==> src/rtl/crc_gen_param.sv <==
// rtl/crc_gen_param.sv - parameterised serial Galois CRC generator, LSB-first serial CRC emission
// Message bits shift in while active=1; the CRC streams out for CRC_W cycles after active falls.
module crc_gen_param #(
    parameter int               CRC_W     = 8,
    parameter logic [CRC_W-1:0] TAPS      = 8'hC4,
    parameter logic [CRC_W-1:0] SEED      = 8'hD8,
    parameter logic [CRC_W-1:0] FINAL_XOR = '0
) (
    input  logic clk,
    input  logic rst,
    input  logic clr,
    input  logic data,
    input  logic active,
    output logic ready,
    output logic crc_valid,
    output logic crc_out
);

    localparam int               CNT_W    = (CRC_W > 1) ? $clog2(CRC_W) : 1;
    localparam logic [CNT_W-1:0] LAST_CNT = CNT_W'(CRC_W - 1);
    localparam logic [CNT_W-1:0] ONE_CNT  = CNT_W'(1);

    typedef enum logic [1:0] {
        IDLE  = 2'd0,
        SHIFT = 2'd1,
        OUT   = 2'd2
    } state_t;

    state_t           state, state_nxt;
    logic [CRC_W-1:0] lfsr, lfsr_nxt, lfsr_step;
    logic [CNT_W-1:0] cnt, cnt_nxt;
    logic             valid_nxt, out_nxt;
    logic             fb;

    always_comb begin
        fb        = data ^ lfsr[0];
        lfsr_step = (lfsr >> 1) ^ (fb ? TAPS : '0);
    end

    assign ready = (state != OUT);

    always_ff @(posedge clk or negedge rst) begin
        if (!rst) begin
            state     <= IDLE;
            lfsr      <= SEED;
            cnt       <= '0;
            crc_valid <= 1'b0;
            crc_out   <= 1'b0;
        end else begin
            state     <= state_nxt;
            lfsr      <= lfsr_nxt;
            cnt       <= cnt_nxt;
            crc_valid <= valid_nxt;
            crc_out   <= out_nxt;
        end
    end

    always_comb begin
        state_nxt = state;
        lfsr_nxt  = lfsr;
        cnt_nxt   = cnt;
        valid_nxt = crc_valid;
        out_nxt   = crc_out;
        if (clr) begin
            state_nxt = IDLE;
            lfsr_nxt  = SEED;
            cnt_nxt   = '0;
            valid_nxt = 1'b0;
            out_nxt   = 1'b0;
        end else begin
            case (state)
                IDLE: begin
                    valid_nxt = 1'b0;
                    out_nxt   = 1'b0;
                    if (active) begin
                        lfsr_nxt  = lfsr_step;
                        state_nxt = SHIFT;
                    end
                end
                SHIFT: begin
                    if (active) begin
                        lfsr_nxt = lfsr_step;
                    end else begin
                        // Falling active: bit 0 of the CRC goes out on this same edge
                        out_nxt   = lfsr[0] ^ FINAL_XOR[0];
                        valid_nxt = 1'b1;
                        lfsr_nxt  = lfsr >> 1;
                        cnt_nxt   = ONE_CNT;
                        state_nxt = OUT;
                    end
                end
                OUT: begin
                    out_nxt   = lfsr[0] ^ FINAL_XOR[cnt];
                    valid_nxt = 1'b1;
                    if (cnt == LAST_CNT) begin
                        lfsr_nxt  = SEED;
                        cnt_nxt   = '0;
                        state_nxt = IDLE;
                    end else begin
                        lfsr_nxt = lfsr >> 1;
                        cnt_nxt  = cnt + ONE_CNT;
                    end
                end
                default: begin
                    state_nxt = IDLE;
                    lfsr_nxt  = SEED;
                    cnt_nxt   = '0;
                    valid_nxt = 1'b0;
                    out_nxt   = 1'b0;
                end
            endcase
        end
    end

endmodule
==> config.mk <==
export PLATFORM = ihp-sg13g2
export DESIGN_NAME = crc_gen_param
export DESIGN_NICKNAME = d
export VERILOG_FILES = /design/src/rtl/crc_gen_param.sv
export SDC_FILE = /design/constraint.sdc
export NUM_CORES = 1
export LEC_CHECK = 0
export ABC_AREA = 1
export BUFFER_PORTS_ARGS = -buffer_cell sg13g2_buf_4
export CORE_AREA = 22 22 85 88
export DETAILED_ROUTE_END_ITERATION = 10
export DIE_AREA = 0 0 107 110
export SETUP_SLACK_MARGIN = 0.02
export SLEW_MARGIN = 20
export SYNTH_ARGS = -nofsm -noshare
export SYNTH_HDL_FRONTEND = slang
export SYNTH_SLANG_ARGS = --single-unit
==> constraint.sdc <==
create_clock -name clk -period 1.4 [get_ports clk]
set_input_delay 0.07 -clock clk [delete_from_list [all_inputs] [get_ports clk]]
set_output_delay 0.07 -clock clk [all_outputs]
set_load 0.02 [all_outputs]
==> ihp-sg13g2_excerpts/config.mk <==
# From ihp-sg13g2/config.mk (excerpt)
# The design's config.mk overrides what is set with ?=.
export DONT_USE_CELLS += \
sg13g2_lgcp_1 \
sg13g2_sighold \
sg13g2_slgcp_1 \
sg13g2_dfrbp_2
export CORE_MARGIN ?= 17.5
export PLACE_DENSITY ?= 0.65
export MIN_ROUTING_LAYER    ?= Metal2
export MAX_ROUTING_LAYER    ?= Metal5
==> ihp-sg13g2_excerpts/tech.lef <==
# From ihp-sg13g2/lef/sg13g2_tech.lef (excerpt)
LAYER Metal1
  TYPE ROUTING ;
  DIRECTION HORIZONTAL ;
  PITCH 0.42 ;
  WIDTH 0.16 ;
END Metal1
LAYER Metal2
  TYPE ROUTING ;
  DIRECTION VERTICAL ;
  PITCH 0.48 ;
  WIDTH 0.20 ;
END Metal2
LAYER Metal3
  TYPE ROUTING ;
  DIRECTION HORIZONTAL ;
  PITCH 0.42 ;
  WIDTH 0.20 ;
END Metal3
LAYER Metal4
  TYPE ROUTING ;
  DIRECTION VERTICAL ;
  PITCH 0.48 ;
  WIDTH 0.20 ;
END Metal4
LAYER Metal5
  TYPE ROUTING ;
  DIRECTION HORIZONTAL ;
  PITCH 0.42 ;
  WIDTH 0.20 ;
END Metal5
# From ihp-sg13g2/lef/sg13g2_stdcell.lef (excerpt)
SITE CoreSite
  CLASS CORE ;
  SIZE 0.48 BY 3.78 ;
END CoreSite
==> ihp-sg13g2_excerpts/setRC.tcl <==
# From ihp-sg13g2/setRC.tcl (excerpt)
# kohm/um and pF/um, for estimates until the routed wires are extracted.
set_layer_rc -layer Metal2 -resistance 2.53519E-03 -capacitance 1.69121E-04
set_layer_rc -layer Metal3 -resistance 1.54329E-03 -capacitance 1.82832E-04
set_layer_rc -layer Metal4 -resistance 6.31424E-04 -capacitance 1.66454E-04
set_layer_rc -layer Metal5 -resistance 6.84051E-04 -capacitance 8.57431E-05
set_wire_rc -signal -resistance 2.07259E-03 -capacitance 1.73072E-04
set_wire_rc -clock -resistance 2.48603E-03 -capacitance 1.44812E-04
==> ihp-sg13g2_excerpts/cells.lib <==
/* Parts of the Liberty data used for synthesis and timing (excerpt, values as in the source).
   Cells: for some kinds of gate, the type with the most total area after synthesis (run 1). Some
   cells of the worst setup path after layout (run 1) are included. Delay tables are given for some
   arcs of that path, cut to the rows and columns near its slews and loads. Other cells, attributes
   and tables are omitted. */
/* ihp-sg13g2/lib/sg13g2_stdcell_typ_1p20V_25C.lib */
library (sg13g2_stdcell_typ_1p20V_25C) {
  delay_model : table_lookup;
  capacitive_load_unit (1,pf);
  leakage_power_unit : "1pW";
  time_unit : "1ns";
  voltage_unit : "1V";
  input_threshold_pct_fall : 50;
  input_threshold_pct_rise : 50;
  nom_temperature : 25;
  nom_voltage : 1.2;
  output_threshold_pct_fall : 50;
  output_threshold_pct_rise : 50;
  slew_lower_threshold_pct_fall : 20;
  slew_lower_threshold_pct_rise : 20;
  slew_upper_threshold_pct_fall : 80;
  slew_upper_threshold_pct_rise : 80;
  operating_conditions (sg13g2_stdcell_typ_1p20V_25C) {
    process : 1;
    temperature : 25;
    voltage : 1.2;
  }
  lu_table_template (TIMING_DELAY_7x7ds1) {
    variable_1 : input_net_transition;
    variable_2 : total_output_net_capacitance;
  }
  cell (sg13g2_dfrbpq_1) {
    area : 48.9888;
    cell_leakage_power : 510.516;
    pin (Q) {
      direction : "output";
      function : "IQ";
      timing () {
        related_pin : "CLK";
        timing_sense : non_unate;
        timing_type : rising_edge;
        cell_fall (TIMING_DELAY_7x7ds1) {
          index_1 ("0.0186, 0.0966");
          index_2 ("0.001, 0.0234");
          values ( \
            "0.154285, 0.209118", \
            "0.191894, 0.246853" \
          );
        }
      }
    }
    pin (CLK) {
      direction : "input";
      capacitance : 0.00276968;
      rise_capacitance : 0.00296935;
      fall_capacitance : 0.00253673;
    }
    pin (D) {
      direction : "input";
      capacitance : 0.00141962;
      rise_capacitance : 0.00140953;
      fall_capacitance : 0.00142972;
    }
    pin (RESET_B) {
      direction : "input";
      capacitance : 0.00508666;
      rise_capacitance : 0.00509659;
      fall_capacitance : 0.00507838;
    }
    ff (IQ,IQN) {
      clear : "RESET_B'";
      clocked_on : "CLK";
      next_state : "D";
    }
  }
  cell (sg13g2_inv_1) {
    area : 5.4432;
    cell_leakage_power : 63.0032;
    pin (Y) {
      direction : "output";
      function : "!(A)";
      timing () {
        related_pin : "A";
        timing_sense : negative_unate;
        timing_type : combinational;
        cell_fall (TIMING_DELAY_7x7ds1) {
          index_1 ("0.0966, 0.174, 0.3294");
          index_2 ("0.001, 0.0234, 0.039");
          values ( \
            "0.0396842, 0.11785, 0.155482", \
            "0.0504068, 0.151895, 0.196172", \
            "0.0639681, 0.20284, 0.259958" \
          );
        }
      }
    }
    pin (A) {
      direction : "input";
      capacitance : 0.00286745;
      rise_capacitance : 0.0029192;
      fall_capacitance : 0.00281571;
    }
  }
  cell (sg13g2_nand2_1) {
    area : 7.2576;
    cell_leakage_power : 81.2456;
    pin (Y) {
      direction : "output";
      function : "!(A*B)";
    }
    pin (A) {
      direction : "input";
      capacitance : 0.00288593;
      rise_capacitance : 0.00292764;
      fall_capacitance : 0.00284422;
    }
    pin (B) {
      direction : "input";
      capacitance : 0.00297812;
      rise_capacitance : 0.00309603;
      fall_capacitance : 0.0028602;
    }
  }
  cell (sg13g2_nor2_1) {
    area : 7.2576;
    cell_leakage_power : 82.9235;
    pin (Y) {
      direction : "output";
      function : "!(A+B)";
    }
    pin (A) {
      direction : "input";
      capacitance : 0.00304068;
      rise_capacitance : 0.00301218;
      fall_capacitance : 0.00306918;
    }
    pin (B) {
      direction : "input";
      capacitance : 0.00291906;
      rise_capacitance : 0.00299277;
      fall_capacitance : 0.00284534;
    }
  }
  cell (sg13g2_nor2_2) {
    area : 10.8864;
    pin (Y) {
      direction : "output";
      function : "!(A+B)";
      timing () {
        related_pin : "B";
        timing_sense : negative_unate;
        timing_type : combinational;
        cell_rise (TIMING_DELAY_7x7ds1) {
          index_1 ("0.0186, 0.0966");
          index_2 ("0.001, 0.0234, 0.039");
          values ( \
            "0.0310609, 0.0993172, 0.144975", \
            "0.0515849, 0.133242, 0.179925" \
          );
        }
      }
    }
    pin (A) {
      direction : "input";
      capacitance : 0.00580332;
      rise_capacitance : 0.0057576;
      fall_capacitance : 0.00584904;
    }
    pin (B) {
      direction : "input";
      capacitance : 0.00560432;
      rise_capacitance : 0.00575112;
      fall_capacitance : 0.00545751;
    }
  }
  cell (sg13g2_nor3_2) {
    area : 16.3296;
    pin (Y) {
      direction : "output";
      function : "!(A+B+C)";
      timing () {
        related_pin : "C";
        timing_sense : negative_unate;
        timing_type : combinational;
        cell_rise (TIMING_DELAY_7x7ds1) {
          index_1 ("0.0186, 0.0966");
          index_2 ("0.001, 0.0468");
          values ( \
            "0.0462979, 0.253526", \
            "0.0695274, 0.282839" \
          );
        }
      }
    }
    pin (A) {
      direction : "input";
      capacitance : 0.00575969;
      rise_capacitance : 0.00569391;
      fall_capacitance : 0.00582547;
    }
    pin (B) {
      direction : "input";
      capacitance : 0.0057518;
      rise_capacitance : 0.00575015;
      fall_capacitance : 0.00575344;
    }
    pin (C) {
      direction : "input";
      capacitance : 0.00557185;
      rise_capacitance : 0.00574315;
      fall_capacitance : 0.00540054;
    }
  }
  cell (sg13g2_o21ai_1) {
    area : 9.072;
    cell_leakage_power : 126.64;
    pin (Y) {
      direction : "output";
      function : "!((A1+A2)*B1)";
      timing () {
        related_pin : "A2";
        timing_sense : negative_unate;
        timing_type : combinational;
        cell_rise (TIMING_DELAY_7x7ds1) {
          index_1 ("0.0186, 0.0966, 0.174, 0.3294");
          index_2 ("0.001, 0.0234");
          values ( \
            "0.0584838, 0.216364", \
            "0.0878974, 0.251992", \
            "0.108542, 0.286795", \
            "0.138326, 0.351492" \
          );
        }
      }
    }
    pin (A1) {
      direction : "input";
      capacitance : 0.00337155;
      rise_capacitance : 0.00346418;
      fall_capacitance : 0.00327892;
    }
    pin (A2) {
      direction : "input";
      capacitance : 0.0033406;
      rise_capacitance : 0.00352754;
      fall_capacitance : 0.00315366;
    }
    pin (B1) {
      direction : "input";
      capacitance : 0.00320963;
      rise_capacitance : 0.00329962;
      fall_capacitance : 0.00311964;
    }
  }
}
# Yosys cells after proc, flatten, opt, wreduce, memory -nomap -nowiden
# Memory sizes are Yosys's and may differ from the RTL's.
# Cells that the tools add are included.
# totals
mem_count	1
ff_bits	15
rom_bits	8
output_inout_bits	3
# op_classes
add_sub_neg	1
n_reduce_logical	3
eq_ne	8
magnitude_cmp	1
muxes	22
bitwise	3
# mem_list
memory	depth	word_bits	rd	rd_clocked_by_memory_dff	wr	line	text
(no name shown)	8	1	1	0	0	93	out_nxt = lfsr[0] ^ FINAL_XOR[cnt];
# ops
cell	count
two-way mux 8 bit	5
case mux 8 bit (3 select lines)	1
two-way mux 3 bit	3
!= test 3 bit (second input constant)	3
case mux 3 bit (3 select lines)	1
two-way mux 2 bit	4
bitwise XOR 7 x 8 -> 8 bit	1
case mux 2 bit (3 select lines)	1
two-way mux 1 bit	5
< comparator 3 x 4 -> 1 bit (second input constant)	1
!= test 2 bit (second input constant)	2
case mux 1 bit (2 select lines)	2
adder 3 x 1 -> 3 bit (second input constant)	1
== test 3 bit (second input constant)	1
AND reduction 3 bit	1
== test 2 x 1 -> 1 bit (second input constant)	1
== test 2 bit (second input constant)	1
zero test 2 bit	1
AND reduction 2 bit	1
bitwise XOR 1 bit	2

# Depth between registers and ports, before layout
# Gate-level depths: netlist (run 1).
# logic_depth
ltp_word	6
mapped_depth	8

# Least setup slack after synthesis (run 1)
# No wires, ideal clock.
# synth_path
kind	flip-flop to flip-flop
from	register state[1]
to	register lfsr[5]
arrival_time_ns	0.678
path_slack_ns	0.601
t_required_ns	1.278
n_path_buf	0
stages_incl_launch_ff	7
path_cell_list	dfrbpq_1 nor2_2 inv_1 nor3_2 nor2_1 nand2b_1 o21ai_1
# synth_between
elab_chain_len	3
word_cells_on_any_way	6
# synth_lines
element	line	text
start: declaration	29	state_t state, state_nxt;
start signal: assignment	50	state <= state_nxt;
== test 2 bit (tied with other cells)	71	case (state)
case mux 8 bit (3 select lines)	71	
two-way mux 8 bit	64	if (clr) begin
end signal: assignment	51	lfsr <= lfsr_nxt;
end: declaration	30	logic [CRC_W-1:0] lfsr, lfsr_nxt, lfsr_step;
# Parallel ways exist; a longest one is shown, timed or not.
# A chain may end at the register's enable or synchronous reset.

# Final worst setup path (run 1)
# layout_path
from	register state[1]
to	register lfsr[4]
# The elaborated chain is that of the path after synthesis.

# Use of the excerpt's cells after synthesis (run 1)
# synth_cells_by_type
lib_cell	count	total_area_um2
dfrbpq_1	15	734.8
nand2_1	22	159.7
inv_1	19	103.4
nor2_1	8	58.1
o21ai_1	6	54.4
nor3_2	1	16.3
nor2_2	1	10.9
other types (8)	18	183.1
total	90	1320.8

# Worst setup path after layout (run 1), arc by arc
# Extracted parasitics: loads include the wires, and delays are computed at the effective capacitance, not at the whole load.
# layout_launch
kind	flip-flop to flip-flop
launch_clk_at_ns	0.1780
# layout_arcs
lib_cell	arc	edge_in_out	wire_delay_in_ns	in_slew_ns	fanout	load_cap_pF	cell_delay_ns
dfrbpq_1	CLK to Q	rise to fall	0.0000	0.0428	3	0.0162	0.2030
nor2_2	B to Y	fall to rise	0.0002	0.0576	5	0.0198	0.1043
inv_1	A to Y	rise to fall	0.0002	0.1011	2	0.0107	0.0747
nor3_2	C to Y	fall to rise	0.0001	0.0536	6	0.0268	0.1748
inv_1	A to Y	rise to fall	0.0004	0.1975	6	0.0280	0.1731
o21ai_1	A2 to Y	fall to rise	0.0003	0.1248	1	0.0035	0.1142
# layout_path_end
arrival_time_ns	1.0231
t_required_ns	1.4480
path_slack_ns	0.4248

==> flow_summary.ini, run 1 <==
[global_routing]
grtUsageTotal_pct = 2.74
grt_pass1_wl_um = 3410
antenna_found_initial = 0
grt_max_degree = 9
gr-total-overflow = 0
first_global_vias = 618

[clock_tree]
cts_resized = 0
clkLatencyLatePin_ns = 0.18
cts_root_buf = buf_2
numCtsBuffers = 5
clkSinkCount = 15
htreeDepth = 2
holdBufCountCts = 0
cts_setup_buffers = 0
cts_tree = done
cts_buffer_depth = 2
cts.clk_slew.worst_paths_ns = 0.05

[power_and_ir_drop]
switching_share_pct = 20.2
power.switching_uw = 204
power_density_nw_per_um2 = 679
pwr-share-clk_pct = 16.4
p_seq_share_pct = 70.0
p_comb_share_pct = 13.6
irDropWorstVdd_mv = 2.61
power_report.internal_total_uw = 802
p_leak_uw = 0.167

[place]
hpwl_um = 1580
port_buffers = 7
dp_slack_ns = 0.439
gp_congestion = 0.455
place_area_um2 = 1430

[sta]
tightest_slew_ns = 0.239
min_period_ns = 0.975
setup_ws_ns = 0.425
fin_setup_tns_ns = 0
setup_violations = 0
hold_violations = 0
rsz0062_at_grt = false
fanout_violations = 0
finalCritPeriodShare_pct = 69.7
timing.slew.headroom_pct = 90.5
fmax_mhz = 1030
whs_ns = 0.0981
final_max_slew_viol_count = 0
fin_worst_skew_ns = 0.00441

[synthesis]
synth_comb_area_leader = simple AND/OR/NAND/NOR gates
yosysWarnings = 1
synth_compound_area_share_pct = 10.4
synth_seq_cells = 15
synth_nets = 95
syn_area_per_cell_um2 = 14.7
seq_area_frac_synth_pct = 55.6
synth_xor_xnor_area_share_pct = 1.10
synth.distinct_cells = 15
yosys.area_share.simple_pct = 25.0
synth_cells = 90
synth_area_um2 = 1320
muxShareOfSynthArea_pct = 0

[route]
drtIter0Drc = 39
vias_per_cell = 6.00
wl_metal4_um = 47
drt-metal2-wl_um = 1060
drc = 0
routedWlPerCell_um = 20.2
drt_wl_total_um = 2100
num_vias = 624
ant_nets = 0
routed-wl-metal3_um = 992
firstDrtPassIters = 4

[critical_path]
arrival_ns = 1.02
critPathKind = reg -> reg
endpoint_kind = register
reg2reg_setup_slack_ns = 0.42
start_kind = register
critPathRequiredTime_ns = 1.45
crit_fanout = 6

[die]
tap_cells = 0
dieArea_um2 = 11800
rows = 17
die_y_um = 110
ioPinCount = 8
start_util_pct = 32.7
coreArea_um2 = 4040
fp.dieW_um = 107

[hold_path]
hold_class = in -> async

[cells_and_area]
layout.cells.most_common = nand2_1
fin_nets = 110
diodes = 0
num-fill-cells = 261
syn2layout_area_growth_pct = 12.1
final_cell_mix = nand2_1, inv_1, dfrbpq_1
final_cell_area_um2 = 1480
drive_above_1_share_pct = 13.5

[status]
status = finished, final reports clean

[job]
cap_violations = 0
[metal layers]
layer	up-vias	GRT usage [%]	part of all wire, %
Metal5	-	0	0.29
Metal2	286	6.29	50
Metal4	2	0	2.2
Metal3	12	4.81	47
Metal1	324	-	-
[cell type report]
| class | instances | area, um^2 | area share, % |
|---|---|---|---|
| clock inverter | 1 | 5.44 | 0.368 |
| inverter | 19 | 103 | 6.99 |
| sequential | 15 | 735 | 49.6 |
| timing repair buffer | 8 | 109 | 7.35 |
| multi-input combinational | 56 | 483 | 32.6 |
| clock buffer | 5 | 45.4 | 3.06 |
[power groups by stage]
stage	Combinational (uW)	Sequential (uW)	Clock, uW
floorplan	91.5	707	0
global placement	134	709	0
detailed placement	135	712	0
CTS	138	704	168
global route	159	708	186
finish	137	704	165
[cell usage after synthesis]
cell | number | area share [%]
a21oi_1 | 4 | 2.7
a221oi_1 | 1 | 1.1
a22oi_1 | 3 | 2.5
dfrbpq_1 | 15 | 56
inv_1 | 19 | 7.8
nand2_1 | 22 | 12
nand2b_1 | 2 | 1.4
nand3_1 | 4 | 2.7
nand4_1 | 2 | 1.6
nor2_1 | 8 | 4.4
nor2_2 | 1 | 0.82
nor3_1 | 1 | 0.69
nor3_2 | 1 | 1.2
o21ai_1 | 6 | 4.1
xor2_1 | 1 | 1.1
[metrics by stage]
step	power, uW	utilization [%]	std cells
after floorplan	798	-	90
after detailed placement	847	35.4	98
after global placement	843	35.4	98
after CTS	1010	36.6	104
final	1010	36.6	104
after global routing	1050	36.6	104
[worst max-delay path: stages (launching register included)]
cell	delay, ns
dfrbpq_1	0.20
nor2_2	0.10
inv_1	0.07
nor3_2	0.17
inv_1	0.17
o21ai_1	0.11
[state kept, by name (all words and copies together), names as in the netlist]
name / flops
crc_out: 1
lfsr: 8
crc_valid: 1
cnt: 3
state: 2
[final timing paths]
path | start | end | depth (start not counted)
max | state[1] | lfsr[4] | 5
max reg2reg | state[1] | lfsr[4] | 5
min in group clk | clr | lfsr[2] | 4
max in group asynchronous | rst | crc_out | 2
min | rst | lfsr[3] | 1
min reg2reg | lfsr[1] | lfsr[0] | 2
[cell families after synthesis]
logic type / after synthesis
AO/OA/AOI/OAI: 14
buffers and inverters: 19
AND/OR/NAND/NOR: 41
XOR/XNOR: 1
flip-flops: 15
Power figures use the tool's default switching activity.
==> inputs of run 2 (changes only) <==
==> constraint.sdc (replaced) <==
create_clock -name clk -period 0.9 [get_ports clk]
set_input_delay 0.045 -clock clk [delete_from_list [all_inputs] [get_ports clk]]
set_output_delay 0.045 -clock clk [all_outputs]
set_load 0.02 [all_outputs]
==> flow_summary.ini, run 2 (synthesis gave the netlist of run 1 again) <==
[sta]
final_max_slew_viol_count = 0
hold_violations = 0
setup_violations = 0
timing.slew.headroom_pct = 93.7
fmax_mhz = 1180
tightest_slew_ns = 0.158
min_period_ns = 0.849
fin_worst_skew_ns = 0.00940
setup_ws_ns = 0.0507
fanout_violations = 0
rsz0062_at_grt = true
finalCritPeriodShare_pct = 94.4

[power_and_ir_drop]
power_density_nw_per_um2 = 1000
p_leak_uw = 0.158
power_uw = 1620
power.switching_uw = 344
power_report.internal_total_uw = 1270
p_seq_share_pct = 67.7
irDropWorstVdd_mv = 10.5
switching_share_pct = 21.3
pwr-share-clk_pct = 16.4
p_comb_share_pct = 15.9

[clock_tree]
clkLatencyLatePin_ns = 0.18
cts_root_buf = buf_2
numCtsBuffers = 5
cts_tree = done
htreeDepth = 2
cts_buffer_depth = 2
clkSinkCount = 15
holdBufCountCts = 0
cts.clk_slew.worst_paths_ns = 0.05

[cells_and_area]
largest_reg_flops = 8
top_regs = lfsr (8), cnt (3), state (2)
diodes = 0
top_register = lfsr
num-fill-cells = 263
fin_nets = 121
drive_above_1_share_pct = 27.8
final_cell_mix = nand2_1, inv_1, dfrbpq_1
syn2layout_area_growth_pct = 22.0
layout.cells.most_common = nand2_1

[hold_path]
hold_class = in -> async

[die]
fp.dieW_um = 107
start_util_pct = 32.7
tap_cells = 0
coreArea_um2 = 4040
dieArea_um2 = 11800
die_y_um = 110
rows = 17
ioPinCount = 8

[place]
port_buffers = 7
dp_slack_ns = 0.0426
hpwl_um = 1710
gp_congestion = 0.453

[global_routing]
grtUsageTotal_pct = 3.02
grt_pass1_wl_um = 3770
grt_max_degree = 9
antenna_found_initial = 0
gr-total-overflow = 0
first_global_vias = 655

[critical_path]
critPathKind = reg -> reg
critPathRequiredTime_ns = 0.97
start_kind = register
crit_fanout = 4
arrival_ns = 0.92
endpoint_kind = register

[status]
status = finished, final reports clean

[route]
vias_per_cell = 5.81
drt_wl_total_um = 2300
drc = 0
firstDrtPassIters = 4
ant_nets = 0
num_vias = 668
drtIter0Drc = 47
routedWlPerCell_um = 20.0

[job]
cap_violations = 0
## run 2: cell types whose count changed in the layout (fill, tap and decap cells not counted), sizes merged
cell  previous run  this run
buf             13        24
## run 2: layer usage
layer	global-route usage [%]	up-vias	wire, um
Metal2	7.64	296	1180
Metal3	4.75	26	1010
Metal5	0	-	0
Metal4	0	0	105
Metal1	-	346	-
## run 2: power by group through the flow
stage	logic (uW)	registers [uW]	clock network [uW]
2_1_floorplan	142	1100	0
3_3_place_gp	228	1100	0
3_5_place_dp	229	1110	0
4_1_cts	234	1090	272
5_1_grt	296	1100	293
6_report	256	1090	265
## run 2: area by class of cell
type | instances | area (um^2) | area share, %
inverter | 19 | 109 | 6.76
sequential | 15 | 738 | 45.8
timing repair buffer | 19 | 196 | 12.2
clock buffer | 5 | 45.4 | 2.82
clock inverter | 1 | 5.44 | 0.338
multi-input combinational | 56 | 517 | 32.1
## run 2: critical path, cell delays in order, from the launching register on
cell      delay [ns]
dfrbpq_2        0.20
nor2_2          0.08
inv_2           0.04
nor3_2          0.15
buf_1           0.11
buf_1           0.06
nand2_1         0.04
nand2_1         0.04
## run 2: timing repair
item,CTS,global route
endpoints found under the setup margin,0,12
resized for setup,0,16
hold endpoints to repair,0,0
setup buffers,0,4
## run 2: final timing paths
kind / to / start / slack (ns) / cells after the start
min in group clk: lfsr[2] / clr / 0.09 / 4
worst min register to register: lfsr[0] / lfsr[1] / 0.29 / 2
max in group asynchronous: state[0] / rst / 0.61 / 2
worst min-delay path: lfsr[2] / rst / 0.07 / 1
worst max-delay path: lfsr[6] / state[1] / 0.05 / 7
worst max register to register: lfsr[6] / state[1] / 0.05 / 7
## run 2: per-stage QoR
stage / instance area (um^2) / instances / utilization, % / TNS, ns / hold WS, ns
5_1_grt: 1610 / 115 / 39.9 / -0.159 / 0.0633
6_report: 1610 / 115 / 39.9 / 0 / 0.0717
4_1_cts: 1540 / 112 / 38.2 / 0 / 0.0726
2_1_floorplan: 1320 / 90 / - / 0 / 0.142
3_5_place_dp: 1490 / 106 / 36.9 / 0 / 0.264
3_3_place_gp: 1490 / 106 / 36.9 / 0 / 0.263
==> inputs of run 3 (changes only) <==
==> constraint.sdc (replaced) <==
create_clock -name clk -period 0.8 [get_ports clk]
set_input_delay 0.04 -clock clk [delete_from_list [all_inputs] [get_ports clk]]
set_output_delay 0.04 -clock clk [all_outputs]
set_load 0.02 [all_outputs]
==> flow_summary.ini, run 3 (synthesis gave the netlist of run 1 again) <==
[status]
status = finished with violations
violations = setup timing

[die]
fp.dieW_um = 107
ioPinCount = 8
rows = 17
coreArea_um2 = 4040
dieArea_um2 = 11800
start_util_pct = 32.7
die_y_um = 110
tap_cells = 0

[place]
gp_congestion = 0.456
port_buffers = 7
hpwl_um = 1710

[clock_tree]
clkSinkCount = 15
cts_tree = done
cts_buffer_depth = 2
cts.clk_slew.worst_paths_ns = 0.06
numCtsBuffers = 5
cts_root_buf = buf_2
htreeDepth = 2
clkLatencyLatePin_ns = 0.20

[cells_and_area]
top_register = lfsr
seq_area_um2 = 742
top_regs = lfsr (8), cnt (3), state (2)
drive_above_1_share_pct = 34.6
num-fill-cells = 260
final_cell_mix = buf_1, inv_1, nand2_1
layout.cells.most_common = buf_1
syn2layout_area_growth_pct = 33.8
fin_nets = 134
diodes = 0
multiInputGateArea_um2 = 530
largest_reg_flops = 8

[power_and_ir_drop]
pwr-share-clk_pct = 17.7
p_comb_share_pct = 17.6
irDropWorstVdd_mv = 9.62
switching_share_pct = 21.9
p_seq_share_pct = 64.6
power_report.internal_total_uw = 1490
power_uw = 1910
power_density_nw_per_um2 = 1080
power.switching_uw = 418
p_leak_uw = 0.150

[sta]
fin_setup_tns_ns = -0.355
min_period_ns = 0.857
fanout_violations = 0
hold_violations = 0
fin_worst_skew_ns = 0.0128
setup_ws_ns = -0.0571
rsz0062_at_grt = true
final_max_slew_viol_count = 0
setup_violations = 12
timing.slew.headroom_pct = 91.9
fmax_mhz = 1170
finalCritPeriodShare_pct = 107
tightest_slew_ns = 0.202

[route]
num_vias = 696
routedWlPerCell_um = 20.0
drc = 0
firstDrtPassIters = 4
vias_per_cell = 5.35
drt_wl_total_um = 2600
ant_nets = 0
drtIter0Drc = 78

[global_routing]
antenna_found_initial = 0
grt_pass1_wl_um = 4150
gr-total-overflow = 0
grtUsageTotal_pct = 3.43
grt_max_degree = 9
first_global_vias = 740

[critical_path]
arrival_ns = 0.94
reg2reg_depth = 8
reg2reg_setup_slack_ns = -0.06
startpoint = state[1]
r2r_end = lfsr[6]
start_kind = register
reg2reg_from = state[1]
crit_fanout = 3
crit_path_end = lfsr[6]
critPathRequiredTime_ns = 0.88
endpoint_kind = register
critPathKind = reg -> reg

[job]
cap_violations = 0

[hold_path]
hold_class = in -> async
-- run 3: power by group through the flow --
stage	Combinational (uW)	Sequential [uW]	Clock, uW
4_1_cts	303	1230	343
3_5_place_dp	273	1240	0
3_3_place_gp	272	1240	0
5_1_grt	377	1240	382
6_report	337	1230	338
2_1_floorplan	163	1240	0
-- run 3: repair_timing --
item / CTS / global route
setup endpoints to repair: 14 / 16
setup buffers: 9 / 4
hold buffers: 0 / 0
resized for setup: 11 / 14
pin swaps: 2 / 6
hold endpoints to repair: 0 / 0
-- run 3: layer usage --
metal	vias to the layer above	wire, um	GRT usage, %
Metal2	300	1420	8.82
Metal3	20	1050	4.87
Metal1	376	-	-
Metal4	0	128	0.531
Metal5	-	0	0
-- run 3: final cells by class --
cell class	instances	area share (%)
multi-input combinational	56	30.0
clock inverter	1	0.308
sequential	15	42.0
clock buffer	7	3.39
inverter	19	6.57
timing repair buffer	32	17.8
-- run 3: worst min path at each step --
stage / from / endpoint / slack [ns] / cells past startpoint
finish: rst / lfsr[5] / 0.05 / 1
global route: rst / lfsr[5] / 0.04 / 1
CTS: rst / lfsr[5] / 0.05 / 1
detailed placement: rst / lfsr[1] / 0.26 / 1
global placement: rst / lfsr[5] / 0.26 / 1
floorplan: rst / cnt[0] / 0.14 / 0
-- run 3: per-stage QoR --
step | area (um^2) | cells | setup slack, ns | utilization [%] | hold slack (ns)
detailed placement | 1550 | 112 | -0.0520 | 38.3 | 0.261
global placement | 1550 | 112 | -0.0467 | 38.3 | 0.259
CTS | 1710 | 129 | -0.0431 | 42.3 | 0.0549
finish | 1770 | 130 | -0.0571 | 43.7 | 0.0522
global route | 1770 | 130 | -0.117 | 43.7 | 0.0418
floorplan | 1330 | 90 | 0.0163 | - | 0.137
-- run 3: worst max-delay path: stages, from the launching register on --
cell and delay, ns:
dfrbpq_2 0.19, nor2_2 0.09, buf_2 0.12, nand2_2 0.08
inv_2 0.04, nand2_2 0.05, nand2_2 0.04, nand3_1 0.09
nand2_1 0.05
